**config.mk**
```make
export PLATFORM = ihp-sg13g2
export DESIGN_NAME = hqm_system_flr_prep_ctl
export DESIGN_NICKNAME = d
export VERILOG_FILES = /design/src/rtl/hqm_system_flr_pkg.sv /design/src/rtl/hqm_system_flr_outstanding_cnt.sv /design/src/rtl/hqm_system_flr_prep_ctl.sv
export SDC_FILE = /design/constraint.sdc
export NUM_CORES = 1
export LEC_CHECK = 0
export BUFFER_PORTS_ARGS = -buffer_cell sg13g2_buf_2
export CAP_MARGIN = 20
export CORE_MARGIN = 20
export CORE_UTILIZATION = 35
export DETAILED_ROUTE_END_ITERATION = 6
export GPL_TIMING_DRIVEN = 0
export PLACE_DENSITY = 0.55
export SYNTH_ARGS = -nofsm -noshare
export SYNTH_HDL_FRONTEND = slang
export SYNTH_SLANG_ARGS = --single-unit
```
**constraint.sdc**
```tcl
create_clock -name hqm_gated_clk -period 1.9 [get_ports hqm_gated_clk]
set_input_delay 0.285 -clock hqm_gated_clk [delete_from_list [all_inputs] [get_ports hqm_gated_clk]]
set_output_delay 0.285 -clock hqm_gated_clk [all_outputs]
set_load 0.1 [all_outputs]
```
**src/rtl/hqm_system_flr_pkg.sv**
```systemverilog
// Shared definitions for the FLR prep controller.
//   flr_state_e  : sequencing states of the prep FSM
//   ERR_*        : bit positions inside err_status
//   cnt_w()      : width of an outstanding counter able to hold 0..depth
package hqm_system_flr_pkg;

  typedef enum logic [2:0] {
    ST_IDLE     = 3'd0,
    ST_DRAIN    = 3'd1,
    ST_ISOLATE  = 3'd2,
    ST_DONE     = 3'd3,
    ST_WAIT_REL = 3'd4
  } flr_state_e;

  localparam int ERR_W       = 3;
  localparam int ERR_TIMEOUT = 0;
  localparam int ERR_OVF     = 1;
  localparam int ERR_UNF     = 2;

  // One extra bit so the counter can represent a completely full FIFO.
  function automatic int cnt_w(input int depth);
    return $clog2(depth) + 1;
  endfunction

endpackage

```
**src/rtl/hqm_system_flr_outstanding_cnt.sv**
```systemverilog
// Outstanding-entry counter for one posted FIFO.
//   clk_i, rst_i  : clock, async active-high reset
//   push_i        : qualified (already isolation-masked) push
//   pop_i         : pop
//   count_o       : registered outstanding count, 0..DEPTH
//   overflow_o    : push-only while full this cycle (count held)
//   underflow_o   : pop-only while empty this cycle (count held)
module hqm_system_flr_outstanding_cnt
  import hqm_system_flr_pkg::*;
#(
  parameter int DEPTH = 32
) (
  input  logic                      clk_i,
  input  logic                      rst_i,
  input  logic                      push_i,
  input  logic                      pop_i,
  output logic [cnt_w(DEPTH)-1:0]   count_o,
  output logic                      overflow_o,
  output logic                      underflow_o
);

  localparam int W = cnt_w(DEPTH);
  localparam logic [W-1:0] FULL = W'(DEPTH);

  logic [W-1:0] cnt_q, cnt_d;

  // Push and pop together cancel, so neither error can fire then.
  always_comb begin
    cnt_d       = cnt_q;
    overflow_o  = 1'b0;
    underflow_o = 1'b0;
    if (push_i && !pop_i) begin
      if (cnt_q == FULL) overflow_o = 1'b1;
      else               cnt_d = cnt_q + 1'b1;
    end else if (pop_i && !push_i) begin
      if (cnt_q == '0) underflow_o = 1'b1;
      else             cnt_d = cnt_q - 1'b1;
    end
  end

  always_ff @(posedge clk_i or posedge rst_i) begin
    if (rst_i) cnt_q <= '0;
    else       cnt_q <= cnt_d;
  end

  assign count_o = cnt_q;

endmodule

```
**src/rtl/hqm_system_flr_prep_ctl.sv**
```systemverilog
// FLR prep controller: stalls ingress, waits for the posted FIFOs to drain
// (or a timeout), holds isolation for a programmable time, pulses flr_done
// and keeps isolation until the request is released.
//   hqm_gated_clk / hqm_gated_rst : clock, async active-high reset
//   flr_req                       : level request for FLR prep
//   cfg_quiesce_timeout           : drain timeout in cycles, 0 = none
//   cfg_hold_cycles               : isolation hold before flr_done (n+1 cycles)
//   p{hdr,data}_fifo_push/pop     : raw FIFO push / pop
//   err_clr                       : clear sticky errors
//   ingress_stall, flr_prep, flr_done : registered control outputs
//   hdr_cnt, data_cnt             : outstanding counts
//   err_status                    : sticky {underflow, overflow, timeout}
module hqm_system_flr_prep_ctl
  import hqm_system_flr_pkg::*;
#(
  parameter int HDR_DEPTH  = 32,
  parameter int DATA_DEPTH = 64
) (
  input  logic                           hqm_gated_clk,
  input  logic                           hqm_gated_rst,
  input  logic                           flr_req,
  input  logic [15:0]                    cfg_quiesce_timeout,
  input  logic [7:0]                     cfg_hold_cycles,
  input  logic                           phdr_fifo_push,
  input  logic                           pdata_fifo_push,
  input  logic                           phdr_fifo_pop,
  input  logic                           pdata_fifo_pop,
  input  logic                           err_clr,
  output logic                           ingress_stall,
  output logic                           flr_prep,
  output logic                           flr_done,
  output logic [cnt_w(HDR_DEPTH)-1:0]    hdr_cnt,
  output logic [cnt_w(DATA_DEPTH)-1:0]   data_cnt,
  output logic [ERR_W-1:0]               err_status
);

  flr_state_e       state_q, state_d;
  logic [15:0]      timer_q, timer_d, timer_plus;
  logic [15:0]      tmo_q, tmo_d;
  logic [7:0]       hold_q, hold_d, hcnt_q, hcnt_d;
  logic             tmo_err;
  logic             drained;
  logic             stall_d, prep_d, done_d;
  logic [ERR_W-1:0] err_set, err_d;
  logic             hdr_ovf, hdr_unf, data_ovf, data_unf;

  // flr_prep is the flop driving the external isolation cells; using it to
  // mask pushes keeps the counters consistent with what the FIFOs see.
  hqm_system_flr_outstanding_cnt #(.DEPTH(HDR_DEPTH)) u_hdr_cnt (
    .clk_i       (hqm_gated_clk),
    .rst_i       (hqm_gated_rst),
    .push_i      (phdr_fifo_push & ~flr_prep),
    .pop_i       (phdr_fifo_pop),
    .count_o     (hdr_cnt),
    .overflow_o  (hdr_ovf),
    .underflow_o (hdr_unf)
  );

  hqm_system_flr_outstanding_cnt #(.DEPTH(DATA_DEPTH)) u_data_cnt (
    .clk_i       (hqm_gated_clk),
    .rst_i       (hqm_gated_rst),
    .push_i      (pdata_fifo_push & ~flr_prep),
    .pop_i       (pdata_fifo_pop),
    .count_o     (data_cnt),
    .overflow_o  (data_ovf),
    .underflow_o (data_unf)
  );

  assign drained    = (hdr_cnt == '0) && (data_cnt == '0);
  assign timer_plus = timer_q + 16'd1;

  always_comb begin
    state_d = state_q;
    timer_d = timer_q;
    tmo_d   = tmo_q;
    hold_d  = hold_q;
    hcnt_d  = hcnt_q;
    tmo_err = 1'b0;
    unique case (state_q)
      ST_IDLE: begin
        if (flr_req) begin
          state_d = ST_DRAIN;
          tmo_d   = cfg_quiesce_timeout;
          hold_d  = cfg_hold_cycles;
          timer_d = '0;
        end
      end
      ST_DRAIN: begin
        timer_d = timer_plus;
        // Abort beats both exits; a drained FIFO pair beats the timeout.
        if (!flr_req) begin
          state_d = ST_IDLE;
          timer_d = '0;
        end else if (drained) begin
          state_d = ST_ISOLATE;
          hcnt_d  = '0;
        end else if ((tmo_q != '0) && (timer_plus == tmo_q)) begin
          state_d = ST_ISOLATE;
          hcnt_d  = '0;
          tmo_err = 1'b1;
        end
      end
      ST_ISOLATE: begin
        if (hcnt_q == hold_q) state_d = ST_DONE;
        else                  hcnt_d  = hcnt_q + 8'd1;
      end
      ST_DONE:     state_d = ST_WAIT_REL;
      ST_WAIT_REL: if (!flr_req) state_d = ST_IDLE;
      default:     state_d = ST_IDLE;
    endcase
  end

  // Outputs are flops loaded from the next-state decode, so they line up
  // with state_q without any combinational path to the pins.
  assign stall_d = (state_d != ST_IDLE);
  assign prep_d  = (state_d == ST_ISOLATE) || (state_d == ST_DONE) ||
                   (state_d == ST_WAIT_REL);
  assign done_d  = (state_d == ST_DONE);

  always_comb begin
    err_set              = '0;
    err_set[ERR_TIMEOUT] = tmo_err;
    err_set[ERR_OVF]     = hdr_ovf | data_ovf;
    err_set[ERR_UNF]     = hdr_unf | data_unf;
  end

  // A new error event in the clear cycle survives the clear.
  assign err_d = (err_clr ? '0 : err_status) | err_set;

  always_ff @(posedge hqm_gated_clk or posedge hqm_gated_rst) begin
    if (hqm_gated_rst) begin
      state_q       <= ST_IDLE;
      timer_q       <= '0;
      tmo_q         <= '0;
      hold_q        <= '0;
      hcnt_q        <= '0;
      ingress_stall <= 1'b0;
      flr_prep      <= 1'b0;
      flr_done      <= 1'b0;
      err_status    <= '0;
    end else begin
      state_q       <= state_d;
      timer_q       <= timer_d;
      tmo_q         <= tmo_d;
      hold_q        <= hold_d;
      hcnt_q        <= hcnt_d;
      ingress_stall <= stall_d;
      flr_prep      <= prep_d;
      flr_done      <= done_d;
      err_status    <= err_d;
    end
  end

endmodule

```
Word level (Yosys, flattened, before mapping)

Index checks and enable logic that the tools add are counted.
Widths: inputs -> output; s select.

Input port bits: 32
Logic and storage cells: 106
Flip-flop bits (word level): 70

Bitwise logic cells: 6
Equal/unequal tests: 19
Multiplexer cells: 38
Reduce and logical (&&, ||, !) cells: 26
$add $sub $neg: 6

Operators with widths:

| cell                  | number |
|---|---|
| $mux 16               | 2 |
| $mux 8                | 4 |
| $pmux 16 s2           | 1 |
| $mux 7                | 4 |
| $mux 6                | 4 |
| $mux 3                | 7 |
| $add 16x1->16 const B | 1 |
| $eq 16x16->1          | 1 |
| $pmux 8 s2            | 1 |
| $reduce_bool 16->1    | 1 |
| $pmux 3 s5            | 1 |
| $mux 1                | 14 |
| $eq 3x2->1 const B    | 4 |
| $ne 2x2->1 const B    | 5 |
| $add 8x1->8 const B   | 1 |
| $eq 8x8->1            | 1 |
| $reduce_bool 2->1     | 4 |
| $add 7x1->7 const B   | 1 |
| $eq 7x7->1 const B    | 1 |
| $logic_not 7->1       | 1 |
| $sub 7x1->7 const B   | 1 |
| $add 6x1->6 const B   | 1 |
| $eq 3x3->1 const B    | 2 |
| $eq 6x6->1 const B    | 1 |
| 17 further kinds      | 31 |

Logic depth before layout (Yosys ltp)

Word-level depth: 10
Depth in mapped cells: 11
Mapped depth without buffers: 8

Hierarchy

A second synthesis with hierarchy kept.

Cells, all modules: 458
Area total of the unflattened synthesis: 7500.5 um^2

Modules (own cells, without submodules):

| module                                      | area each (um^2) | cells each | instances | seq. area each (um^2) |
|---|---|---|---|---|
| hqm_system_flr_prep_ctl                     | 5954.6           | 363        | 1         | 2792.4 |
| hqm_system_flr_outstanding_cnt (u_data_cnt) | 851.0            | 50         | 1         | 342.9 |
| hqm_system_flr_outstanding_cnt (u_hdr_cnt)  | 694.9            | 45         | 1         | 293.9 |

Worst setup path before layout

OpenSTA, ideal clock, no wires.

Path kind: reg2reg
Start point: register u_hdr_cnt.cnt_q[0], in the netlist u_hdr_cnt.count_o[0]
End point: register hcnt_q[0]
Path buffers: 1
Arrival: 1.527 ns
Cell stages (with the launch flop): 10
Path slack: 0.250 ns
Setup time: 0.122 ns
Data required time: 1.778 ns
Path through: dfrbpq_1 -> or2_1 -> nor3_1 -> nor2b_1 -> nor2b_1 -> nand2_1 -> nor4_1 -> or3_1 -> buf_8 -> o21ai_1

Word-level cells in the longest chain between the ends: 5
Elaborated cells between the ends (all ways): 7
Classes of those cells: 1 x eq/ne; 3 x mux; 3 x reduce/logical

Ends and longest elaborated chain:

| what                     | RTL line                             | text |
|---|---|---|
| start: declaration       | hqm_system_flr_outstanding_cnt.sv:25 | `logic [W-1:0] cnt_q, cnt_d;` |
| start signal: assignment | hqm_system_flr_outstanding_cnt.sv:43 | `else cnt_q <= cnt_d;` |
| $logic_not 6->1 *        | hqm_system_flr_prep_ctl.sv:69        | `assign drained = (hdr_cnt == '0) && (data_cnt == '0);` |
| $logic_and 1x1->1 *      | hqm_system_flr_prep_ctl.sv:69        |  |
| $mux 8                   | hqm_system_flr_prep_ctl.sv:94        | `end else if (drained) begin` |
| $mux 8                   | hqm_system_flr_prep_ctl.sv:91        | `if (!flr_req) begin` |
| $pmux 8 s2               | hqm_system_flr_prep_ctl.sv:79        | `unique case (state_q)` |
| end signal: assignment   | hqm_system_flr_prep_ctl.sv:146       | `hcnt_q <= hcnt_d;` |
| end: declaration         | hqm_system_flr_prep_ctl.sv:40        | `logic [7:0] hold_q, hold_d, hcnt_q, hcnt_d;` |

Mark *: on every way between the ends. The rest lies on a longest branch, timed or not. The select of a mux whose other input is x is not followed.
A chain may end at the register's enable or synchronous reset.

Final worst setup path

Start point: register timer_q[1]
End point: register hcnt_q[3]

Word-level cells in the longest chain between the ends: 5

Ends and longest elaborated chain:

| what                       | RTL line                       | text |
|---|---|---|
| start: declaration         | hqm_system_flr_prep_ctl.sv:38  | `logic [15:0] timer_q, timer_d, timer_plus;` |
| start signal: assignment   | hqm_system_flr_prep_ctl.sv:143 | `timer_q <= timer_d;` |
| $add 16x1->16              | hqm_system_flr_prep_ctl.sv:70  | `assign timer_plus = timer_q + 16'd1;` |
| $eq 16x16->1               | hqm_system_flr_prep_ctl.sv:97  | `end else if ((tmo_q != '0) && (timer_plus == tmo_q)) begin` |
| $logic_and 1x1->1          | hqm_system_flr_prep_ctl.sv:97  |  |
| $ne 3x3->1 (no line)       | -                              |  |
| $reduce_and 4->1 (no line) | -                              |  |

No other way between the ends.

==> flow_summary_export.csv <==
group,metric,value,unit
clock_tree,clockBufferDepth,2,
synthesis,yosys-top-cells-area,"dfrbpq_1, o21ai_1, mux2_1",
global_route,antenna_found_initial,0,
detailed_routing,route.metal3.wl,5.67,mm
synthesis,postSynthAreaPerCell,16.6,um^2
synthesis,ys.flop_type,"dfrbpq_1",
synthesis,ys_ff_latch,70,
synthesis,synth_seq_area_share,47.4,%
clock_tree,cts_hold_buf,0,
clock_tree,cts_buffers,17,
synthesis,syn_nets,467,
finish,final_cell_mix,"dfrbpq_1, buf_2, o21ai_1",
die,io_pins,51,
finish,nets,566,
synthesis,ys_types,34,
global_route,grt_pass1_wl,21.9,mm
finish,final_cells,542,
flow_run,cap_violations,0,
detailed_routing,drc,0,
finish,layout_commonest_cell,"dfrbpq_1",
die,row_count,37,
timing,slew_headroom,87.2,%
finish,antennaDiodeCount,0,
pwr,fin_total_pwr,5.67,mW
timing,whs,0.158,ns
detailed_routing,wirelength,13.8,mm
die,initial_core_util,36.0,%
timing,rsz0062_at_grt,"no",
finish,drive_gt1_share,17.2,%
timing,fin_skew,0.00320,ns
global_route,grt_max_degree,17,
detailed_routing,metal4_length,156,um
die,taps,0,
clock_tree,htreeDepth,4,
synthesis,yosys.area.top_type,"dfrbpq_1",
detailed_routing,ant_nets,0,
pwr,leakagePower,762,nW
critical_path,cp-start-kind,"flop",
placement,post-dp-hpwl,10.7,mm
clock_tree,cts.clk_slew.worst_paths,0.03,ns
pwr,powerDensity,647,nW/um^2
global_route,grt_pass1_vias,3352,
synthesis,synth_top_area_share,47.4,%
die,die_area,33800,um^2
placement,pre_cts_ws,-0.402,ns
clock_tree,clock_latency,0.29,ns
detailed_routing,drtIter0Drc,177,
placement,portBuffers,50,
placement,place_inst,508,
critical_path,critPathArrivalTime,1.92,ns
die,die_h,184,um
detailed_routing,wl_metal2,7.97,mm
pwr,vdd_drop_max,9.39,mV
critical_path,crit_type,"reg2reg",
detailed_routing,wl_per_cell,25.5,um
detailed_routing,drt_pass1_iterations,4,
timing,setup_viol,0,
finish,area_growth,21.1,%
clock_tree,tritoncts,"done",
critical_path,worstPathMaxFanout,8,
placement,gp_congestion,0.481,
synthesis,synth_area,7240,um^2
global_route,grt_usage,5.77,%
timing,hold_viol,0,
timing,tightest_slew,0.321,ns
timing,setup_slack,0.142,ns
run_status,status,"finished, violations left",
timing,finalCritPeriodShare,92.5,%
critical_path,crit_path_end_kind,"flop",
die,fp.coreArea,20100,um^2
detailed_routing,num_vias,3300,
timing,drv_fanout,1,
timing,fin_crit,1.76,ns
clock_tree,cts.sinks,70,
detailed_routing,viasPerCell,6.09,
critical_path,cp_data_required_time,2.06,ns
synthesis,synthCells,435,
clock_tree,root_buffer,"buf_8",
synthesis,ys_warn_count,1,
die,die_w,184,um
timing,fmax,0.569,GHz
hold_path,min_path_type,"in2reg",
timing,maxSlewViolCount,0,
global_route,overflow,0,
run_status,violations,"max-fanout violations",
-- final timing paths --
kind | startpoint | end | slack (ns) | cells after the start
min reg2reg | err_status[0] | err_status[0] | 0.29 | 2
max | timer_q[1] | hcnt_q[3] | 0.14 | 13
max in group asynchronous | hqm_gated_rst | err_status[0] | 0.73 | 6
min | err_clr | err_status[1] | 0.16 | 2
min in group asynchronous | hqm_gated_rst | timer_q[14] | 0.54 | 4
max reg2reg | timer_q[1] | hcnt_q[3] | 0.14 | 13
-- logic make-up after synthesis --
kind of cell	share of synthesized area (%)
AOI/OAI and AO/OA	11.3
DFF	47.4
buffers and inverters	6.14
and+or+nand+nor	21.5
muxes	5.77
xor gates and xnor gates	7.82
-- cell type report --
cell class / count / area, um^2
multi-input combinational: 310 / 3370
clock buffer: 17 / 749
inverter: 24 / 131
buffer: 29 / 267
clock inverter: 10 / 54.4
timing repair buffer: 82 / 757
sequential: 70 / 3430
fill: 1213 / 11300
-- report_power, final --
| group | switching (mW) | total [mW] | internal, mW |
|---|---|---|---|
| logic | 0.869 | 1.32 | 0.446 |
| clock network | 0.511 | 1.78 | 1.27 |
| registers | 0.197 | 2.57 | 2.37 |
| total | 1.58 | 5.67 | 4.09 |
-- state kept, by name, summed over array words and instances (netlist names) --
| name | count |
|---|---|
| tmo_q | 16 |
| flr_done | 1 |
| u_data_cnt.count_o | 7 |
| ingress_stall | 1 |
| flr_prep | 1 |
| err_status | 3 |
| hcnt_q | 8 |
| timer_q | 16 |
| hold_q | 8 |
| u_hdr_cnt.count_o | 6 |
| state_q | 3 |
-- per-stage QoR --
| step | area, um^2 | util [%] | TNS (ns) |
|---|---|---|---|
| after floorplan | 7240 | - | 0 |
| after global placement | 7690 | 38.3 | -29.26 |
| after detailed placement | 7860 | 39.1 | -4.26 |
| after CTS | 8700 | 43.3 | 0 |
| after global routing | 8760 | 43.7 | 0 |
| final | 8760 | 43.7 | 0 |
-- per-layer routing --
layer | global-route usage (%) | up-vias | part of all wire [%]
Metal1 | - | 1761 | -
Metal2 | 15.2 | 1499 | 58
Metal3 | 8.67 | 40 | 41
Metal4 | 0 | 0 | 1.1
Metal5 | 0 | - | 0
-- Yosys cell counts, drive strengths merged, types with 9 or more instances --
cell type and instances:
a21oi 18, a22oi 9, buf 31, dfrbpq 70, inv 24, mux2 23
nand2 25, nand2b 10, nand3 27, nand4 10, nor2 30, nor2b 13
nor3 11, nor4 9, o21ai 50, xnor2 23, xor2 16
-- worst max-delay path, stage by stage, from the launching register on --
cell,delay (ns)
dfrbpq_1,0.18
buf_8,0.08
nand4_1,0.13
buf_4,0.12
buf_16,0.08
or2_1,0.11
a221oi_1,0.16
and4_1,0.20
nand4_1,0.10
buf_4,0.11
nor3_2,0.10
or3_1,0.12
buf_8,0.09
a22oi_1,0.06
-- what timing repair did --
item                                    4_1_cts  5_1_grt
gates resized for setup                       4        7
endpoints found under the setup margin       12       11
pin swaps                                     5        8
setup buffers                                 3        6
gates cloned                                  0        0
hold endpoints to repair                      0        0
No activity file was read; power rests on OpenSTA's default activity.
